This design was run with a modified .lib file in place of the original IHP SG13G2 PDK's. Gate delays, capacitances and power were changed (see the excerpt below), so these are not the results of the original IHP SG13G2. The PDK's .lef, .gds and wire RC files are unchanged.

===== src/rtl/mult_pkg.sv =====
// -----------------------------------------------------------------------------
// mult_pkg
// Shared definitions for the pipelined unsigned multiplier.
//   MULT_SIZE_DEF : default operand width
//   clog2()       : elaboration-time ceil(log2)
//   mult_latency(): register stages from operand sample to y_out
//   LATENCY_DEF   : latency for the default width
//   prod_t        : product word for the default width
// -----------------------------------------------------------------------------
package mult_pkg;

  localparam int MULT_SIZE_DEF = 8;

  function automatic int clog2(input int value);
    int r;
    int v;
    r = 0;
    v = value - 1;
    while (v > 0) begin
      r++;
      v = v >> 1;
    end
    return r;
  endfunction

  // One partial-product stage plus one register per adder-tree level.
  function automatic int mult_latency(input int size);
    return 1 + clog2(size);
  endfunction

  localparam int LATENCY_DEF = mult_latency(MULT_SIZE_DEF);

  typedef logic [2*MULT_SIZE_DEF-1:0] prod_t;

endpackage


===== src/rtl/mult_add_stage.sv =====
// -----------------------------------------------------------------------------
// mult_add_stage
// One registered level of the adder tree: N inputs summed pairwise into N/2
// registered outputs.
//   clk  : rising-edge clock
//   rst  : synchronous active-high reset, clears all outputs
//   i_d  : N input words, W bits each
//   o_q  : N/2 registered sums, o_q[k] = i_d[2k] + i_d[2k+1]
// -----------------------------------------------------------------------------
module mult_add_stage #(
  parameter int N = 2,
  parameter int W = 16
) (
  input  logic                   clk,
  input  logic                   rst,
  input  logic [N-1:0][W-1:0]    i_d,
  output logic [N/2-1:0][W-1:0]  o_q
);

  logic [N/2-1:0][W-1:0] r_q;

  // Words are already full product width, so no carry can be lost.
  always_ff @(posedge clk) begin
    if (rst) begin
      r_q <= '0;
    end else begin
      for (int k = 0; k < N/2; k++) begin
        r_q[k] <= i_d[2*k] + i_d[2*k+1];
      end
    end
  end

  assign o_q = r_q;

endmodule


===== src/rtl/pipelined_multiplier.sv =====
// -----------------------------------------------------------------------------
// pipelined_multiplier
// Unsigned SIZE x SIZE multiplier, one operand pair per clock, product on
// y_out LATENCY (= 1 + log2(SIZE), 4 for SIZE=8) rising edges after sampling.
// Stage 1 registers shifted partial products; each later stage is one level
// of a registered pairwise adder tree.
//   a_in      : multiplicand (SIZE bits, unsigned)
//   b_in      : multiplier   (SIZE bits, unsigned)
//   clk       : rising-edge clock
//   rst       : synchronous active-high reset, flushes every stage
//   y_out     : registered product (2*SIZE bits)
// Optional (macro PIPELINED_MULTIPLIER_VALID_EN):
//   in_valid  : qualifies a_in/b_in
//   out_valid : high when y_out carries a product of an in_valid=1 sample
// SIZE must be a power of two and >= 4.
// -----------------------------------------------------------------------------
module pipelined_multiplier
  import mult_pkg::*;
#(
  parameter int SIZE = MULT_SIZE_DEF
) (
  input  logic [SIZE-1:0]   a_in,
  input  logic [SIZE-1:0]   b_in,
  input  logic              clk,
  input  logic              rst,
  output logic [2*SIZE-1:0] y_out
`ifdef PIPELINED_MULTIPLIER_VALID_EN
  ,
  input  logic              in_valid,
  output logic              out_valid
`endif
);

  localparam int PW      = 2 * SIZE;
  localparam int LATENCY = mult_latency(SIZE);
  localparam int LVLS    = LATENCY - 1;   // adder-tree levels

  // All tree nodes in one flat array: level l occupies SIZE>>l words
  // starting at 2*SIZE - 2*(SIZE>>l); the root is the last word.
  logic [2*SIZE-2:0][PW-1:0] w_tree;
  logic [SIZE-1:0][PW-1:0]   r_pp;

  // Stage 1: partial products, zero-extended then shifted.
  always_ff @(posedge clk) begin
    if (rst) begin
      r_pp <= '0;
    end else begin
      for (int i = 0; i < SIZE; i++) begin
        r_pp[i] <= b_in[i] ? (PW'(a_in) << i) : '0;
      end
    end
  end

  assign w_tree[SIZE-1:0] = r_pp;

  genvar l;
  generate
    for (l = 0; l < LVLS; l++) begin : g_lvl
      localparam int NIN    = SIZE >> l;
      localparam int IN_OFF = 2*SIZE - 2*NIN;
      localparam int OUT_OFF = IN_OFF + NIN;

      mult_add_stage #(
        .N (NIN),
        .W (PW)
      ) u_add (
        .clk (clk),
        .rst (rst),
        .i_d (w_tree[IN_OFF +: NIN]),
        .o_q (w_tree[OUT_OFF +: NIN/2])
      );
    end
  endgenerate

  assign y_out = w_tree[2*SIZE-2];

`ifdef PIPELINED_MULTIPLIER_VALID_EN
  // Valid shadows the data path stage for stage; data registers never stall.
  logic [LATENCY:1] r_vld_pipe;

  always_ff @(posedge clk) begin
    if (rst) begin
      r_vld_pipe <= '0;
    end else begin
      r_vld_pipe <= {r_vld_pipe[LATENCY-1:1], in_valid};
    end
  end

  assign out_valid = r_vld_pipe[LATENCY];
`endif

endmodule


===== config.mk =====
export PLATFORM = ihp-sg13g2
export DESIGN_NAME = pipelined_multiplier
export DESIGN_NICKNAME = d
export VERILOG_FILES = /design/src/rtl/mult_pkg.sv /design/src/rtl/mult_add_stage.sv /design/src/rtl/pipelined_multiplier.sv
export SDC_FILE = /design/constraint.sdc
export NUM_CORES = 1
export LEC_CHECK = 0
export BUFFER_PORTS_ARGS = -buffer_cell sg13g2_buf_2
export CAP_MARGIN = 20
export CORE_MARGIN = 20
export CORE_UTILIZATION = 54
export CTS_CLUSTER_DIAMETER = 40
export CTS_CLUSTER_SIZE = 7
export DETAILED_ROUTE_END_ITERATION = 8
export LIB_FILES = /design/modified/sg13g2_stdcell_typ_1p20V_25C.lib
export PLACE_DENSITY = 0.9
export SLEW_MARGIN = 5
export SYNTH_ARGS = -nofsm -noshare
export SYNTH_HDL_FRONTEND = slang
export SYNTH_SLANG_ARGS = --single-unit
export TNS_END_PERCENT = 50

===== constraint.sdc =====
create_clock -name clk -period 1.65 [get_ports clk]
set_input_delay 0.495 -clock clk [delete_from_list [all_inputs] [get_ports clk]]
set_output_delay 0.495 -clock clk [all_outputs]
set_load 0.01 [all_outputs]

===== ihp-sg13g2_excerpts/config.mk =====
# Excerpt of ihp-sg13g2/config.mk
# The design's config.mk overrides what is set with ?=.
export DONT_USE_CELLS += \
sg13g2_lgcp_1 \
sg13g2_sighold \
sg13g2_slgcp_1 \
sg13g2_dfrbp_2
export MIN_ROUTING_LAYER    ?= Metal2
export MAX_ROUTING_LAYER    ?= Metal5

===== ihp-sg13g2_excerpts/tech.lef =====
# Excerpt of ihp-sg13g2/lef/sg13g2_tech.lef
LAYER Metal2
  TYPE ROUTING ;
  DIRECTION VERTICAL ;
  PITCH 0.48 ;
  WIDTH 0.20 ;
END Metal2
LAYER Metal3
  TYPE ROUTING ;
  DIRECTION HORIZONTAL ;
  PITCH 0.42 ;
  WIDTH 0.20 ;
END Metal3
LAYER Metal4
  TYPE ROUTING ;
  DIRECTION VERTICAL ;
  PITCH 0.48 ;
  WIDTH 0.20 ;
END Metal4
LAYER Metal5
  TYPE ROUTING ;
  DIRECTION HORIZONTAL ;
  PITCH 0.42 ;
  WIDTH 0.20 ;
END Metal5
# Excerpt of ihp-sg13g2/lef/sg13g2_stdcell.lef
SITE CoreSite
  CLASS CORE ;
  SIZE 0.48 BY 3.78 ;
END CoreSite

===== ihp-sg13g2_excerpts/setRC.tcl =====
# Excerpt of ihp-sg13g2/setRC.tcl
# Resistance in kohm and capacitance in pF, per um of wire. Final timing uses extracted values instead.
set_layer_rc -layer Metal2 -resistance 2.53519E-03 -capacitance 1.69121E-04
set_layer_rc -layer Metal3 -resistance 1.54329E-03 -capacitance 1.82832E-04
set_layer_rc -layer Metal4 -resistance 6.31424E-04 -capacitance 1.66454E-04
set_layer_rc -layer Metal5 -resistance 6.84051E-04 -capacitance 8.57431E-05
set_wire_rc -signal -resistance 2.07259E-03 -capacitance 1.73072E-04
set_wire_rc -clock -resistance 2.48603E-03 -capacitance 1.44812E-04

===== ihp-sg13g2_excerpts/modified/cells.lib =====
/* Modified .lib (not the original IHP SG13G2 values) */
/* Excerpt of the modified library that the flow read. It holds, for a selection of cell families,
   the type with the most total area after synthesis (run 1). It also covers part of the worst setup
   path after layout (run 1). Some of that path's arcs have their delay table, with only the index
   points near the path's slews and loads. Where several tables fit an arc's edges, the slowest sets
   its delay; tables that set no delay on this path are left out. Further tables are examples, with
   their first few index points only. Everything else is left out. */
/* /design/modified/sg13g2_stdcell_typ_1p20V_25C.lib (modified) */
library (sg13g2_stdcell_typ_1p20V_25C) {
  delay_model : table_lookup;
  capacitive_load_unit (1,pf);
  leakage_power_unit : "1pW";
  time_unit : "1ns";
  voltage_unit : "1V";
  input_threshold_pct_fall : 50;
  input_threshold_pct_rise : 50;
  nom_voltage : 1.2;
  output_threshold_pct_fall : 50;
  output_threshold_pct_rise : 50;
  slew_lower_threshold_pct_fall : 20;
  slew_lower_threshold_pct_rise : 20;
  slew_upper_threshold_pct_fall : 80;
  slew_upper_threshold_pct_rise : 80;
  power_lut_template (POWER_7x7ds1) {
    variable_1 : input_transition_time;
    variable_2 : total_output_net_capacitance;
  }
  lu_table_template (TIMING_DELAY_7x7ds1) {
    variable_1 : input_net_transition;
    variable_2 : total_output_net_capacitance;
  }
  power_lut_template (passive_POWER_7x1ds1) {
    variable_1 : input_transition_time;
  }
  cell (sg13g2_a21oi_1) {
    area : 9.072;
    cell_leakage_power : 115.622;
    pin (Y) {
      direction : "output";
      function : "!((A1*A2)+B1)";
      timing () {
        related_pin : "A2";
        timing_sense : negative_unate;
        timing_type : combinational;
        cell_fall (TIMING_DELAY_7x7ds1) {
          index_1 ("0.0186, 0.0966");
          index_2 ("0.001, 0.0234, 0.039");
          values ( \
            "0.0494108, 0.156215, 0.228546", \
            "0.0819535, 0.198409, 0.27134" \
          );
        }
      }
    }
    pin (A1) {
      direction : "input";
      capacitance : 0.00349615;
      rise_capacitance : 0.00346367;
      fall_capacitance : 0.00352863;
    }
    pin (A2) {
      direction : "input";
      capacitance : 0.00353741;
      rise_capacitance : 0.00359115;
      fall_capacitance : 0.00348367;
    }
    pin (B1) {
      direction : "input";
      capacitance : 0.00333882;
      rise_capacitance : 0.00342061;
      fall_capacitance : 0.00325704;
    }
  }
  cell (sg13g2_a221oi_1) {
    area : 14.5152;
    pin (Y) {
      direction : "output";
      function : "!((A1*A2)+(B1*B2)+C1)";
      timing () {
        related_pin : "A1";
        timing_sense : negative_unate;
        timing_type : combinational;
        when : "(A2 * B1 * !B2 * !C1)";
        cell_rise (TIMING_DELAY_7x7ds1) {
          index_1 ("0.0966, 0.174");
          index_2 ("0.001, 0.0234");
          values ( \
            "0.152705, 0.381714", \
            "0.174936, 0.407651" \
          );
        }
      }
    }
    pin (A1) {
      direction : "input";
      capacitance : 0.0034412;
      rise_capacitance : 0.00341185;
      fall_capacitance : 0.00347055;
    }
    pin (A2) {
      direction : "input";
      capacitance : 0.00348287;
      rise_capacitance : 0.00353888;
      fall_capacitance : 0.00342686;
    }
    pin (B1) {
      direction : "input";
      capacitance : 0.00339245;
      rise_capacitance : 0.0033828;
      fall_capacitance : 0.00340211;
    }
    pin (B2) {
      direction : "input";
      capacitance : 0.00350388;
      rise_capacitance : 0.00357889;
      fall_capacitance : 0.00342889;
    }
    pin (C1) {
      direction : "input";
      capacitance : 0.00331284;
      rise_capacitance : 0.00340271;
      fall_capacitance : 0.00322298;
    }
  }
  cell (sg13g2_and2_1) {
    area : 9.072;
    cell_leakage_power : 140.362;
    pin (X) {
      direction : "output";
      function : "(A*B)";
      timing () {
        related_pin : "A";
        timing_sense : positive_unate;
        timing_type : combinational;
        cell_rise (TIMING_DELAY_7x7ds1) {
          index_1 ("0.0186, 0.0966, 0.174");
          index_2 ("0.001, 0.0234, 0.039");
          values ( \
            "0.0716013, 0.145889, 0.193088", \
            "0.106366, 0.181705, 0.228822", \
            "0.12918, 0.205411, 0.252772" \
          );
        }
      }
    }
    pin (A) {
      direction : "input";
      capacitance : 0.00236458;
      rise_capacitance : 0.00236626;
      fall_capacitance : 0.00236289;
    }
    pin (B) {
      direction : "input";
      capacitance : 0.00235859;
      rise_capacitance : 0.00240823;
      fall_capacitance : 0.00230895;
    }
  }
  cell (sg13g2_buf_1) {
    area : 7.2576;
    cell_leakage_power : 138.999;
    pin (X) {
      direction : "output";
      function : "A";
      timing () {
        related_pin : "A";
        timing_sense : positive_unate;
        timing_type : combinational;
        cell_rise (TIMING_DELAY_7x7ds1) {
          index_1 ("0.0186, 0.0966");
          index_2 ("0.001, 0.0234");
          values ( \
            "0.0715693, 0.166054", \
            "0.119483, 0.214888" \
          );
        }
      }
    }
    pin (A) {
      direction : "input";
      capacitance : 0.0026029;
      rise_capacitance : 0.00263664;
      fall_capacitance : 0.00256916;
    }
  }
  cell (sg13g2_dfrbpq_1) {
    area : 48.9888;
    cell_leakage_power : 719.828;
    pin (Q) {
      direction : "output";
      function : "IQ";
    }
    pin (CLK) {
      direction : "input";
      capacitance : 0.00315744;
      rise_capacitance : 0.00338506;
      fall_capacitance : 0.00289187;
      internal_power () {
        rise_power (passive_POWER_7x1ds1) {
          index_1 ("0.0186, 0.0966, 0.174");
          values ( \
            "0.00883744, 0.0085284, 0.00854952" \
          );
        }
      }
    }
    pin (D) {
      direction : "input";
      capacitance : 0.00161837;
      rise_capacitance : 0.00160686;
      fall_capacitance : 0.00162988;
    }
    pin (RESET_B) {
      direction : "input";
      capacitance : 0.00579879;
      rise_capacitance : 0.00581011;
      fall_capacitance : 0.00578935;
    }
    ff (IQ,IQN) {
      clear : "RESET_B'";
      clocked_on : "CLK";
      next_state : "D";
    }
  }
  cell (sg13g2_dfrbpq_2) {
    area : 50.8032;
    pin (Q) {
      direction : "output";
      function : "IQ";
      timing () {
        related_pin : "CLK";
        timing_sense : non_unate;
        timing_type : rising_edge;
        cell_fall (TIMING_DELAY_7x7ds1) {
          index_1 ("0.0186, 0.0966");
          index_2 ("0.001, 0.0468, 0.078");
          values ( \
            "0.145113, 0.199377, 0.229878", \
            "0.177805, 0.232006, 0.262541" \
          );
        }
      }
    }
    pin (CLK) {
      direction : "input";
      capacitance : 0.00316813;
      rise_capacitance : 0.00339614;
      fall_capacitance : 0.00290211;
    }
    pin (D) {
      direction : "input";
      capacitance : 0.00162254;
      rise_capacitance : 0.0016112;
      fall_capacitance : 0.00163389;
    }
    pin (RESET_B) {
      direction : "input";
      capacitance : 0.00584902;
      rise_capacitance : 0.00586083;
      fall_capacitance : 0.00583918;
    }
    ff (IQ,IQN) {
      clear : "RESET_B'";
      clocked_on : "CLK";
      next_state : "D";
    }
  }
  cell (sg13g2_inv_1) {
    area : 5.4432;
    cell_leakage_power : 92.6147;
    pin (Y) {
      direction : "output";
      function : "!(A)";
      timing () {
        related_pin : "A";
        timing_sense : negative_unate;
        timing_type : combinational;
        cell_rise (TIMING_DELAY_7x7ds1) {
          index_1 ("0.0186, 0.0966");
          index_2 ("0.001, 0.0234, 0.039");
          values ( \
            "0.0267341, 0.110366, 0.166578", \
            "0.0517834, 0.165593, 0.224045" \
          );
        }
      }
    }
    pin (A) {
      direction : "input";
      capacitance : 0.00332624;
      rise_capacitance : 0.00338627;
      fall_capacitance : 0.00326622;
    }
  }
  cell (sg13g2_mux2_1) {
    area : 18.144;
    cell_leakage_power : 371.972;
    pin (X) {
      direction : "output";
      function : "(!S*A0)+(S*A1)";
      timing () {
        related_pin : "A0";
        timing_sense : positive_unate;
        timing_type : combinational;
        cell_rise (TIMING_DELAY_7x7ds1) {
          index_1 ("0.0186, 0.0966, 0.174");
          index_2 ("0.001, 0.0234");
          values ( \
            "0.0909821, 0.172309", \
            "0.13188, 0.213591", \
            "0.159711, 0.24245" \
          );
        }
      }
    }
    pin (A0) {
      direction : "input";
      capacitance : 0.00272494;
      rise_capacitance : 0.00276655;
      fall_capacitance : 0.00268332;
    }
    pin (A1) {
      direction : "input";
      capacitance : 0.00282692;
      rise_capacitance : 0.00286836;
      fall_capacitance : 0.00278547;
    }
    pin (S) {
      direction : "input";
      capacitance : 0.0049493;
      rise_capacitance : 0.00499466;
      fall_capacitance : 0.00490395;
    }
  }
  cell (sg13g2_nand2_1) {
    area : 7.2576;
    cell_leakage_power : 86.1203;
    pin (Y) {
      direction : "output";
      function : "!(A*B)";
      timing () {
        related_pin : "A";
        timing_sense : negative_unate;
        timing_type : combinational;
        cell_rise (TIMING_DELAY_7x7ds1) {
          index_1 ("0.0186, 0.0966, 0.174");
          index_2 ("0.001, 0.0234");
          values ( \
            "0.0222636, 0.0851231", \
            "0.0428315, 0.126923", \
            "0.0530957, 0.160042" \
          );
        }
      }
    }
    pin (A) {
      direction : "input";
      capacitance : 0.00320338;
      rise_capacitance : 0.00324968;
      fall_capacitance : 0.00315708;
    }
    pin (B) {
      direction : "input";
      capacitance : 0.00330571;
      rise_capacitance : 0.00343659;
      fall_capacitance : 0.00317482;
    }
  }
  cell (sg13g2_nor2_1) {
    area : 7.2576;
    cell_leakage_power : 121.068;
    pin (Y) {
      direction : "output";
      function : "!(A+B)";
      internal_power () {
        related_pin : "B";
        rise_power (POWER_7x7ds1) {
          index_1 ("0.0186, 0.0966, 0.174");
          index_2 ("0.001, 0.0234, 0.039");
          values ( \
            "0.00167468, 0.00198792, 0.0019898", \
            "0.00161214, 0.00179802, 0.00182465", \
            "0.00172767, 0.00178143, 0.00179571" \
          );
        }
      }
    }
    pin (A) {
      direction : "input";
      capacitance : 0.00328393;
      rise_capacitance : 0.00325315;
      fall_capacitance : 0.00331471;
    }
    pin (B) {
      direction : "input";
      capacitance : 0.00315258;
      rise_capacitance : 0.00323219;
      fall_capacitance : 0.00307297;
    }
  }
  cell (sg13g2_nor3_2) {
    area : 16.3296;
    pin (Y) {
      direction : "output";
      function : "!(A+B+C)";
      timing () {
        related_pin : "A";
        timing_sense : negative_unate;
        timing_type : combinational;
        cell_fall (TIMING_DELAY_7x7ds1) {
          index_1 ("0.174, 0.3294");
          index_2 ("0.001, 0.0468");
          values ( \
            "0.120456, 0.267169", \
            "0.160045, 0.357759" \
          );
        }
      }
    }
    pin (A) {
      direction : "input";
      capacitance : 0.00622047;
      rise_capacitance : 0.00614942;
      fall_capacitance : 0.00629151;
    }
    pin (B) {
      direction : "input";
      capacitance : 0.00621194;
      rise_capacitance : 0.00621016;
      fall_capacitance : 0.00621372;
    }
    pin (C) {
      direction : "input";
      capacitance : 0.0060176;
      rise_capacitance : 0.0062026;
      fall_capacitance : 0.00583258;
    }
  }
  cell (sg13g2_o21ai_1) {
    area : 9.072;
    cell_leakage_power : 134.238;
    pin (Y) {
      direction : "output";
      function : "!((A1+A2)*B1)";
      timing () {
        related_pin : "A2";
        timing_sense : negative_unate;
        timing_type : combinational;
        cell_rise (TIMING_DELAY_7x7ds1) {
          index_1 ("0.0966, 0.174");
          index_2 ("0.001, 0.0234");
          values ( \
            "0.0949292, 0.272151", \
            "0.117225, 0.309739" \
          );
        }
      }
    }
    pin (A1) {
      direction : "input";
      capacitance : 0.00343898;
      rise_capacitance : 0.00353346;
      fall_capacitance : 0.0033445;
    }
    pin (A2) {
      direction : "input";
      capacitance : 0.00340741;
      rise_capacitance : 0.00359809;
      fall_capacitance : 0.00321673;
    }
    pin (B1) {
      direction : "input";
      capacitance : 0.00327382;
      rise_capacitance : 0.00336561;
      fall_capacitance : 0.00318203;
    }
  }
  cell (sg13g2_or2_1) {
    area : 9.072;
    cell_leakage_power : 140.172;
    pin (X) {
      direction : "output";
      function : "(A+B)";
    }
    pin (A) {
      direction : "input";
      capacitance : 0.00204906;
      rise_capacitance : 0.00204122;
      fall_capacitance : 0.0020569;
    }
    pin (B) {
      direction : "input";
      capacitance : 0.00190661;
      rise_capacitance : 0.00194964;
      fall_capacitance : 0.00186357;
    }
  }
  cell (sg13g2_or3_1) {
    area : 12.7008;
    pin (X) {
      direction : "output";
      function : "(A+B+C)";
      timing () {
        related_pin : "B";
        timing_sense : positive_unate;
        timing_type : combinational;
        cell_rise (TIMING_DELAY_7x7ds1) {
          index_1 ("0.174, 0.3294");
          index_2 ("0.001, 0.0234, 0.039");
          values ( \
            "0.19485, 0.300519, 0.367506", \
            "0.25234, 0.361603, 0.428935" \
          );
        }
      }
    }
    pin (A) {
      direction : "input";
      capacitance : 0.00215321;
      rise_capacitance : 0.00216199;
      fall_capacitance : 0.00214444;
    }
    pin (B) {
      direction : "input";
      capacitance : 0.00209793;
      rise_capacitance : 0.00212844;
      fall_capacitance : 0.00206743;
    }
    pin (C) {
      direction : "input";
      capacitance : 0.00199456;
      rise_capacitance : 0.00207449;
      fall_capacitance : 0.00191463;
    }
  }
  cell (sg13g2_tiehi) {
    area : 7.2576;
    cell_leakage_power : 95.8091;
    pin (L_HI) {
      direction : "output";
      function : "1";
    }
  }
  cell (sg13g2_xnor2_1) {
    area : 14.5152;
    cell_leakage_power : 225.93;
    pin (Y) {
      direction : "output";
      function : "!(A^B)";
      timing () {
        related_pin : "A";
        timing_sense : non_unate;
        timing_type : combinational;
        cell_rise (TIMING_DELAY_7x7ds1) {
          index_1 ("0.0186, 0.0966");
          index_2 ("0.001, 0.0234, 0.039");
          values ( \
            "0.0538521, 0.184551, 0.273584", \
            "0.0811184, 0.216397, 0.30579" \
          );
        }
      }
      internal_power () {
        related_pin : "B";
        rise_power (POWER_7x7ds1) {
          index_1 ("0.0186, 0.0966, 0.174");
          index_2 ("0.001, 0.0234");
          values ( \
            "0.00707965, 0.00705022", \
            "0.00677955, 0.00691986", \
            "0.00678451, 0.00693226" \
          );
        }
      }
    }
    pin (A) {
      direction : "input";
      capacitance : 0.00539692;
      rise_capacitance : 0.00542878;
      fall_capacitance : 0.00536506;
    }
    pin (B) {
      direction : "input";
      capacitance : 0.00488478;
      rise_capacitance : 0.00490523;
      fall_capacitance : 0.00486433;
    }
  }
}

Results with the modified .lib:
# Word level (Yosys, flattened, before mapping)
# Cells that the tools add are included.
# op_classes
bitwise	8
addsub	7
reduce_logical	8
# op_table
op	n
$add A16 B16 Y16	7
$reduce_or A2 Y1	8
$not A1 Y1	8
# word_totals
in_bits	18
regBits	240

# Longest topological paths before layout
# Gate-level depths: netlist (run 1).
# depth
word_depth	2
ltp_mapped	7

# Hierarchy
# A second synthesis (run 1) with hierarchy kept.
# unflattened
cells_unflattened	1229
area_unflattened_um2	19197.8
# modules_own_cells
mod	instances	seq_area_each_um2	cells_each	area_each_um2
mult_add_stage at g_lvl[0].u_add	1	3135.3	583	8373.3
mult_add_stage at g_lvl[1].u_add	1	1567.6	329	4572.2
pipelined_multiplier	1	3135.3	139	3877.4
mult_add_stage at g_lvl[2].u_add	1	783.8	178	2375.0

# Worst setup path before layout (run 1)
# OpenSTA, ideal clock, no wires.
# synth_timing
path_kind	register to register
startpoint	register g_lvl[1].u_add.r_q (netlist bit g_lvl[1].u_add.o_q[21])
endpoint	register g_lvl[2].u_add.r_q (netlist bit g_lvl[2].u_add.o_q[15])
arrival_time_ns	1.451
period_less_slack_ns	1.568
path_stages_with_launch	8
slack_ns	0.082
t_required_ns	1.533
path_cell_list	dfrbpq_1 a221oi_1 nor3_2 a221oi_1 a22oi_1 o21ai_1 or3_1 a21oi_1
# synth_between
elab_chain_len	1
# synth_rtl
item	line	text
from (decl)	mult_add_stage.sv:20	logic [N/2-1:0][W-1:0] r_q;
from (signal, indexed assignment)	mult_add_stage.sv:28	r_q[k] <= i_d[2*k] + i_d[2*k+1];
$add A16 B16 Y16	mult_add_stage.sv:28	
to (signal, indexed assignment)	mult_add_stage.sv:28	
to (decl)	mult_add_stage.sv:20	
# Every way passes these cells.
# A chain may end at the register's enable or synchronous reset.

# Worst setup path after layout (run 1)
# Ends and elaborated chain as after synthesis.

# Use of the excerpt's cells after synthesis (run 1)
# synth_cell_usage
lib_cell	n	total_area_um2
dfrbpq_1	145	7103.4
xnor2_1	62	899.9
nor2_1	99	718.5
and2_1	71	644.1
a21oi_1	36	326.6
nand2_1	45	326.6
o21ai_1	28	254.0
a221oi_1	12	174.2
mux2_1	6	108.9
inv_1	19	103.4
buf_1	12	87.1
or2_1	9	81.6
or3_1	4	50.8
nor3_2	1	16.3
tiehi	1	7.3
types not in the excerpt (11)	128	1373.2
all cells	678	12276.0

# Slew, load and delay along the final worst setup path (run 1)
# With extracted wires. A load is pins plus wire; the timer also models wire resistance, so a delay can differ from the table's value at that load.
# layout_path_start
path_kind	register to register
launch_clock_arrival_ns	0.6006
# layout_arcs
lib_cell	arc	edge_in_out	wire_delay_in_ns	input_transition_ns	fanout	load_pF	arc_delay_ns
dfrbpq_2	CLK -> Q	rise -> fall	0.0000	0.0384	4	0.0185	0.1740
a221oi_1	A2 -> Y	fall -> rise	0.0003	0.0357	1	0.0102	0.2341
nor3_2	A -> Y	rise -> fall	0.0001	0.2136	2	0.0090	0.1584
a221oi_1	A1 -> Y	fall -> rise	0.0001	0.1032	2	0.0094	0.2400
a22oi_1	B1 -> Y	rise -> fall	0.0001	0.2035	4	0.0186	0.2077
o21ai_1	A2 -> Y	fall -> rise	0.0002	0.1664	3	0.0143	0.2287
or3_1	B -> X	rise -> rise	0.0001	0.1989	1	0.0043	0.2199
a21oi_1	A2 -> Y	rise -> fall	0.0000	0.0526	1	0.0023	0.0702
# layout_path_end
arrival_time_ns	2.1346
t_required_ns	2.1337
slack_ns	-0.0009

Results with the modified .lib:
==> flow_summary.toml, run 1 <==
[routing]
metal3_length_um = 6870
route.vias.total = 4927
routed_wl_um = 18000
drt_iter0_markers = 213
remaining_drc_errors = 0
dr_wl_metal4_um = 591
drt_pre_antenna_iters = 4
viasPerCell = 5.25
wire_per_inst_um = 19.1
wl_metal2_um = 10500
ant_nets = 0

[logic_synthesis]
avgSynthCellArea_um2 = 18.1
synth_seq_area_share_pct = 57.9
synth_cell_types = 26
post-synth-top-count-cell = "dfrbpq_1"
synth_seq_cells = 145
yosys-top-cells-area = "dfrbpq_1 (58%), xnor2_1 (7.3%), nor2_1 (5.9%)"
netlist.top_cell.by_area = "dfrbpq_1"
synth_common_cells = "dfrbpq_1 (145), nor2_1 (99), and2_1 (71)"
synthFlopType = "dfrbpq_1"
yosysWarnings = 1
synth.top_cell.area_share_pct = 57.9
syn_inst = 678
syn-cell-area_um2 = 12300

[sta]
finalCritPeriodShare_pct = 100
fmax_ghz = 0.606
finalSetupViolations = 1
setup_slack_ps = -0.904
worst_pin_slew_ps = 299
drv_fanout = 1
rsz0062_at_grt = "true"
drv_slew = 0
final_hold_viol_count = 0
skew_ps = 15.1
slew_headroom_pct = 88.1
fin_crit_ps = 1650

[power_and_ir_drop]
peakVddDrop_uv = 8370
leakagePower_nw = 802
power.density_nw_per_um2 = 492

[clocking]
cts_root_buf = "buf_8"
cts_max_path_buffers = 3
htreeDepth = 5
clock_sinks = 145
hold_buffers = 0
cts_tree = "built"
path_clk_slew_ps = 40
cts_made_buffers = 49
clock_latency_ps = 600

[finish]
diodes = 0
drive_above_1_share_pct = 11.1
area_growth_pct = 25.9
final_cell_area_um2 = 15500
post_layout_nonfiller_instances = 939
nets = 944
final_util_pct = 69.8
nFillCells = 978

[critical_path]
rr_startpoint = "g_lvl[1].u_add.o_q[21]"
cp_top_family = "compound AO/OA/AOI/OAI gates"
path_class = "flop to flop"
crit_path_frequent_cell = "a221oi_1"
crit_arrival_ps = 2130
cp-startpoint = "g_lvl[1].u_add.o_q[21]"
crit_chain = "a221oi_1 -> nor3_2 -> a221oi_1 -> a22oi_1 -> o21ai_1 -> or3_1 -> a21oi_1"
max_stage_delay_ps = 240
crit_path_end_kind = "flop"
path_buf_inv = 0
worst_setup_path_start_kind = "flop"
required_ps = 2130
cp_max_fo = 4
cp_slowest_cell = "a221oi_1"

[placement]
postPlaceCellArea_um2 = 13800
detailed_place_hpwl_um = 11700
gp_congestion = 0.488
io_buffer_count = 33
place_inst = 872

[global_route]
grt_pass1_wl_um = 29500
use_metal4_pct = 0.197
use_metal3_pct = 9.72
overflow = 0
use_metal2_pct = 18.8
antenna_found_initial = 0
grtUsageTotal_pct = 6.90
grt_pass1_vias = 4947
grt_max_degree = 17
top_usage_layer = "Metal2"

[floorplanning]
start_util_pct = 55.4
taps = 0
die_y_um = 191
die_w_um = 191
core_um2 = 22100
num_rows = 39
die-area_um2 = 36400
io_pins = 34

[worst_hold_path]
hp-class = "input port to flop"
hold_start = "a_in[4]"

[flow_run]
drv_cap = 0

[outcome]
violations = "fanout limit, setup timing"
outcome = "finished with violations"
per-layer routing:
layer   vias to the layer above  share of wire [%]
Metal1                     2721                  -
Metal2                     2105                 58
Metal3                      101                 38
Metal4                        0                3.3
Metal5                        -                  0
report_power, final:
group	switching, mW	internal (mW)
clock	1.37	1.88
combinational	0.220	0.126
sequential	0.0760	3.93
worst register-to-register path, stage by stage (launching register included):
cell,delay (ps)
dfrbpq_2,170
a221oi_1,230
nor3_2,160
a221oi_1,240
a22oi_1,210
o21ai_1,230
or3_1,220
a21oi_1,70
cells by family (layout without fill, tap and decap cells):
group                  Yosys count  in the layout  share of synthesized area [%]
AO/OA/AOI/OAI                   95             95                           8.01
XOR/XNOR                        85             85                           10.1
buffers and inverters           31            148                           1.55
flip-flops                     145            145                           57.9
multiplexers                     6              6                          0.887
other                            1            145                         0.0591
AND/OR/NAND/NOR                315            315                           21.6
what timing repair did:
| action | 4_1_cts | 5_1_grt |
|---|---|---|
| pin swaps | 3 | 11 |
| setup buffers | 1 | 2 |
| resized for setup | 2 | 8 |
| endpoints found under the setup margin | 1 | 10 |
registers in the layout (all words and copies together), names as in the netlist:
name,count
g_lvl.u_add.o_q,81
r_pp,64
final timing paths:
check	end	slack, ps	depth (start not counted)
max	g_lvl[2].u_add.o_q[15]	-0.9	7
min	r_pp[55]	170	2
max reg2reg	g_lvl[2].u_add.o_q[15]	-0.9	7
min reg2reg	g_lvl[1].u_add.o_q[1]	270	1
layout make-up:
type                            instances  area [um2]  share of cell area [%]
Clock buffer                           49        1500                    9.73
Clock inverter                         15        81.6                   0.528
Inverter                               19         103                   0.669
Multi-Input combinational cell        501        5010                    32.4
Sequential cell                       145        7110                    46.0
Tie cell                              145        1050                    6.81
Timing Repair Buffer                   65         597                    3.86
cell usage in the layout (no fill, tap or decap), types with 4 or more instances in the layout:
cell type and instances:
tiehi 145, dfrbpq_1 143, nor2_1 94, and2_1 71
xnor2_1 62, nand2_1 45, buf_2 38, nor2b_1 37
buf_8 36, inv_1 34, a21oi_1 34, o21ai_1 28
xor2_1 23, buf_1 23, nor3_1 19, buf_16 16
nand3_1 15, a221oi_1 12, a21o_1 12, or2_1 9
a22oi_1 7, nor2_2 7, mux2_1 6, nand2b_1 5
or3_1 4
metrics by stage:
stage	setup TNS [ps]	hold WS, ps	power (mW)	setup slack, ps
global route	-381	140	7.89	-115
finish	-0.904	174	7.60	-0.904
CTS	0	153	7.65	0.913
global placement	0	262	4.36	53.3
detailed placement	-36.4	264	4.38	-36.4
floorplan	0	245	4.28	82.1
Note: power is estimated with default switching activity, not from simulation.
==> inputs of run 2 (changes only) <==
--- a/config.mk
+++ b/config.mk
@@ -5,6 +5,7 @@
 export SDC_FILE = /design/constraint.sdc
 export NUM_CORES = 1
 export LEC_CHECK = 0
+export ABC_AREA = 1
 export BUFFER_PORTS_ARGS = -buffer_cell sg13g2_buf_2
 export CAP_MARGIN = 20
 export CORE_MARGIN = 20
Results with the modified .lib:
==> run 2 against run 1 <==
  * The flow finishes with violations (fanout limit)
  * Clock-buffer cell count is the same
  * Sequential power is essentially flat
  * Cell count increased by 7.9%
  * Cell area decreased by 2.3%
  * Global-route usage increased by 0.32 points
  * First-iteration DRC count is 41% higher
  * Die area is 1.2% lower
  * Combinational power fell by 2%
  * Fmax rose by 1.7%
  * Largest power group unchanged
==> flow_summary.toml, run 2 <==
[clocking]
cts_made_buffers = 49
cts_max_path_buffers = 3
hold_buffers = 0
htreeDepth = 5
clock_latency_ps = 600
cts_tree = "built"
path_clk_slew_ps = 40
clock_sinks = 145
cts_root_buf = "buf_8"

[floorplanning]
die_y_um = 190
die_w_um = 190
io_pins = 34
num_rows = 38
taps = 0
start_util_pct = 56.4
core_um2 = 21400
die-area_um2 = 36000

[global_route]
grtUsageTotal_pct = 7.22
grt_max_degree = 17
antenna_found_initial = 0
grt_pass1_vias = 4789
grt_pass1_wl_um = 30200
overflow = 0

[sta]
drv_fanout = 1
drv_slew = 0
slew_headroom_pct = 88.3
finalCritPeriodShare_pct = 98.3
skew_ps = 12.1
fmax_ghz = 0.616
fin_crit_ps = 1620
worst_pin_slew_ps = 293
setup_slack_ps = 27.3
tns_ps = 0
final_hold_viol_count = 0
holdWs_ps = 190
finalSetupViolations = 0

[critical_path]
required_ps = 2140
crit_arrival_ps = 2110
worst_setup_path_start_kind = "flop"
r2r_slack_ps = 30
cp_max_fo = 3
crit_path_end_kind = "flop"
path_class = "flop to flop"
reg2regPathDepth = 17

[logic_synthesis]
synth_common_cells = "nand2_1 (186), inv_1 (172), dfrbpq_1 (145)"
syn_inst = 765
synth.top_cell.area_share_pct = 58.8
avgSynthCellArea_um2 = 15.8
synth_cell_types = 25
synth_seq_area_share_pct = 58.8
syn-cell-area_um2 = 12100
synth_seq_cells = 145
yosys-top-cells-area = "dfrbpq_1 (59%), nand2_1 (11%), inv_1 (7.7%)"
yosysWarnings = 1
netlist.top_cell.by_area = "dfrbpq_1"
synthFlopType = "dfrbpq_1"
post-synth-top-count-cell = "nand2_1"

[routing]
dr_wl_metal4_um = 896
metal3_length_um = 6880
remaining_drc_errors = 0
wl_metal2_um = 10900
drt_iter0_markers = 301
wire_per_inst_um = 18.4
viasPerCell = 4.92
ant_nets = 0
drt_pre_antenna_iters = 4
route.vias.total = 4985
routed_wl_um = 18700

[finish]
final_cell_area_um2 = 15100
final_cell_mix = "inv_1 (183), nand2_1 (183), dfrbpq_1 (145), tiehi (145), nand2_2 (44)"
nets = 1018
final_util_pct = 70.4
area_growth_pct = 24.9
largest_reg_flops = 81
diodes = 0
post_layout_nonfiller_instances = 1013
drive_above_1_share_pct = 14.3
nFillCells = 904

[power_and_ir_drop]
leakagePower_nw = 778
finalPower_mw = 7.57
power.density_nw_per_um2 = 501
peakVddDrop_uv = 13600

[outcome]
violations = "fanout limit"
outcome = "finished with violations"

[worst_hold_path]
hp-class = "input port to flop"
hold_depth = 3

[placement]
place_worst_setup_slack_ps = -29.9
place_inst = 945
io_buffer_count = 33
detailed_place_hpwl_um = 12300
postPlaceCellArea_um2 = 13500
gp_congestion = 0.494

[flow_run]
drv_cap = 0
==> run 2: final timing paths <==
check / start / endpoint
worst min register to register: g_lvl[1].u_add.o_q[3] / g_lvl[2].u_add.o_q[3]
worst max-delay path: r_pp[18] / g_lvl[0].u_add.o_q[8]
worst max register to register: r_pp[18] / g_lvl[0].u_add.o_q[8]
worst min-delay path: a_in[4] / r_pp[123]
==> run 2: what timing repair did <==
item / 4_1_cts / 5_1_grt
endpoints found under the setup margin: 0 / 5
setup buffers: 0 / 4
resized for setup: 0 / 7
==> run 2: worst max-delay path: stages, from the launching register on <==
cell and delay, ps:
dfrbpq_1 180, xor2_1 150, nand2_2 80, nand2_2 60, nand2_2 60, nand2_2 50
nand2_1 60, nand2_1 70, nand2_1 70, inv_2 60, a21o_1 110, nand2_1 90
nand2_2 70, nand2_1 60, nand2_1 70, xor2_1 130, nand2_2 70, inv_2 50
==> run 2: kinds of logic (layout without fill, tap and decap cells) <==
logic type | Yosys count | count (layout) | share of synthesized area, %
buffers and inverters | 194 | 298 | 9.35
other | 1 | 145 | 0.0600
flip-flops | 145 | 145 | 58.8
AO/OA/AOI/OAI | 75 | 75 | 5.82
XOR/XNOR | 41 | 41 | 4.92
AND/OR/NAND/NOR | 309 | 309 | 21.1
==> run 2: cell type report <==
| class | count | area (um2) | area share, % |
|---|---|---|---|
| sequential | 145 | 7100 | 47.1 |
| multi-input combinational | 425 | 3860 | 25.6 |
| clock buffer | 49 | 1500 | 9.97 |
| tie | 145 | 1050 | 6.97 |
| inverter | 176 | 973 | 6.44 |
| timing repair buffer | 58 | 523 | 3.46 |
| clock inverter | 15 | 81.6 | 0.541 |
==> run 2: where the power goes <==
part | switching, mW | internal (mW) | total [mW]
clock | 1.36 | 1.88 | 3.24
combinational | 0.243 | 0.0966 | 0.340
sequential | 0.0512 | 3.93 | 3.98
==> run 2: per-layer routing <==
metal / track usage [%] / share of wire [%]
Metal4: 0.112 / 4.8
Metal2: 20.3 / 58
Metal3: 9.77 / 37
Metal5: 0 / 0
==> inputs of run 3 (changes only) <==
--- a/config.mk
+++ b/config.mk
@@ -8,7 +8,6 @@
 export ABC_AREA = 1
 export BUFFER_PORTS_ARGS = -buffer_cell sg13g2_buf_2
 export CAP_MARGIN = 20
-export CORE_MARGIN = 20
 export CORE_UTILIZATION = 54
 export CTS_CLUSTER_DIAMETER = 40
 export CTS_CLUSTER_SIZE = 7
Results with the modified .lib:
==> run 3 against run 2 <==
  * The flow finishes with violations (fanout limit, setup timing)
  * Combinational power up 8.5%
  * Flip-flop and latch count unchanged
  * Worst hold slack better by 6.5 ps
  * Cell count rose by 1.3%
  * Clock-buffer cell count did not move
  * Total power increased by 1.5%
  * Clock skew increased by 0.71 ps
  * Critical path depth fell by 1
  * Sequential share of layout area shrank 0.59 points
  * Sequential power barely moved
  * Critical endpoint is now g_lvl[1].u_add.o_q[12]
==> flow_summary.toml, run 3 (synthesis results as in run 2) <==
[outcome]
outcome = "finished with violations"
violations = "fanout limit, setup timing"

[clocking]
clock_latency_ps = 600
path_clk_slew_ps = 40
cts_tree = "built"
cts_max_path_buffers = 3
cts_root_buf = "buf_8"
htreeDepth = 5
hold_buffers = 0
clock_sinks = 145
cts_made_buffers = 49

[critical_path]
crit_chain = "xor2_1 -> nand2_2 -> nand2_2 -> nand2_2 -> nand2_2 -> inv_2 -> nand2_2 -> nand3_1 -> nand3_1 -> nand3_1 -> nand2_2 -> nand2_2 -> nand2_2 -> nand3_1 -> nand2b_1 -> inv_1"
required_ps = 2140
cp_max_fo = 3
crit_arrival_ps = 2170
crit_path_end_kind = "flop"
max_stage_delay_ps = 170
worst_setup_path_start_kind = "flop"
crit_path_frequent_cell = "nand2_2"
cp_slowest_cell = "dfrbpq_2"
path_class = "flop to flop"

[finish]
layout_commonest_cell = "inv_1"
diodes = 0
final_util_pct = 69.5
area_growth_pct = 26.6
largest_reg_flops = 81
drive_above_1_share_pct = 16.0
nFillCells = 900
nets = 1031
final_cell_mix = "inv_1 (182), nand2_1 (172), tiehi (145)"

[sta]
finalCritPeriodShare_pct = 102
fin_crit_ps = 1680
fmax_ghz = 0.596
skew_ps = 12.8
drv_slew = 0
slew_headroom_pct = 88.9
finalSetupViolations = 3
setup_slack_ps = -28.3
final_hold_viol_count = 0
rsz0062_at_grt = "true"
drv_fanout = 1
worst_pin_slew_ps = 277
tns_ps = -38.0

[floorplanning]
start_util_pct = 54.9
die_w_um = 185
die-area_um2 = 34100
die_y_um = 185
taps = 0
io_pins = 34
core_um2 = 22000
num_rows = 39

[power_and_ir_drop]
p_int_mw = 5.92
sw_frac_of_total_pct = 23.0
peakVddDrop_uv = 14000
comb_power_share_pct = 4.8
sequentialPowerShare_pct = 51.9
leakagePower_nw = 833
p_clk_share_pct = 43.3
power.density_nw_per_um2 = 502
switching_power_mw = 1.77

[global_route]
grt_max_degree = 17
antenna_found_initial = 0
grt_pass1_vias = 4853
grtUsageTotal_pct = 8.08
grt_pass1_wl_um = 31300
overflow = 0

[placement]
io_buffer_count = 33
gp_congestion = 0.484
place_worst_setup_slack_ps = 144
detailed_place_hpwl_um = 11500

[routing]
wire_per_inst_um = 21.7
remaining_drc_errors = 0
drt_pre_antenna_iters = 5
viasPerCell = 5.27
dr_wl_metal4_um = 2160
metal3_length_um = 7400
wl_metal2_um = 12700
drt_iter0_markers = 418
routed_wl_um = 22300
ant_nets = 0
route.vias.total = 5406

[worst_hold_path]
hp-class = "input port to flop"

[flow_run]
drv_cap = 0
-- run 3: cell count changes in the layout (fill, tap and decap cells not counted), moves of 2 or more --
| cell | before | now |
|---|---|---|
| nand2_1 | 183 | 172 |
| buf_8 | 35 | 38 |
| dfrbpq_2 | 0 | 3 |
| buf_1 | 18 | 29 |
| nand2_2 | 44 | 55 |
| dfrbpq_1 | 145 | 142 |
| buf_4 | 0 | 2 |
| buf_2 | 38 | 35 |
-- run 3: through the flow --
step | instance area, um2 | total power [mW] | hold WS (ps) | cells
floorplan | 13100 | 4.26 | 227 | 909
global placement | 13500 | 4.33 | 229 | 941
detailed placement | 13500 | 4.35 | 231 | 941
CTS | 15100 | 7.65 | 173 | 1005
global route | 15300 | 7.93 | 156 | 1026
finish | 15300 | 7.68 | 196 | 1026
-- run 3: path summary, 6_finish.rpt --
path,cells after the start,slack [ps],to,start
setup reg to reg,16,-30,g_lvl[1].u_add.o_q[12],g_lvl[0].u_add.o_q[19]
setup / recovery,16,-30,g_lvl[1].u_add.o_q[12],g_lvl[0].u_add.o_q[19]
hold / removal,3,200,r_pp[88],a_in[3]
hold reg to reg,2,240,g_lvl[2].u_add.o_q[0],g_lvl[1].u_add.o_q[0]
-- run 3: routing by layer --
| layer | part of all wire (%) | global-route usage (%) | up-vias |
|---|---|---|---|
| Metal4 | 9.7 | 0.448 | 0 |
| Metal1 | - | - | 2755 |
| Metal2 | 57 | 23.2 | 2366 |
| Metal5 | 0 | 0 | - |
| Metal3 | 33 | 10.2 | 285 |
-- run 3: timing repair --
item / 4_1_cts / 5_1_grt
endpoints found under the setup margin: 0 / 12
resized for setup: 0 / 24
setup buffers: 0 / 21
-- run 3: layout make-up --
class	count	area [um2]	area share, %
multi-input combinational	425	3900	25.5
clock inverter	15	81.6	0.534
tie	145	1050	6.88
timing repair buffer	71	675	4.41
sequential	145	7110	46.5
inverter	176	974	6.37
clock buffer	49	1500	9.83
-- run 3: power groups by stage --
stage          Clock, mW  Sequential, mW  Combinational, mW
6_report            3.33            3.99              0.369
5_1_grt             3.52            3.99              0.416
4_1_cts             3.33            3.98              0.335
3_5_place_dp           0            4.03              0.321
3_3_place_gp           0            4.02              0.310
2_1_floorplan          0            4.02              0.239
-- run 3: worst max-delay path, delay by kind of cell (launching register included) --
kind | cells | cell delay, ps
simple gates | 13 | 1180
flops | 1 | 170
xor+xnor | 1 | 160
buf+inv | 2 | 100
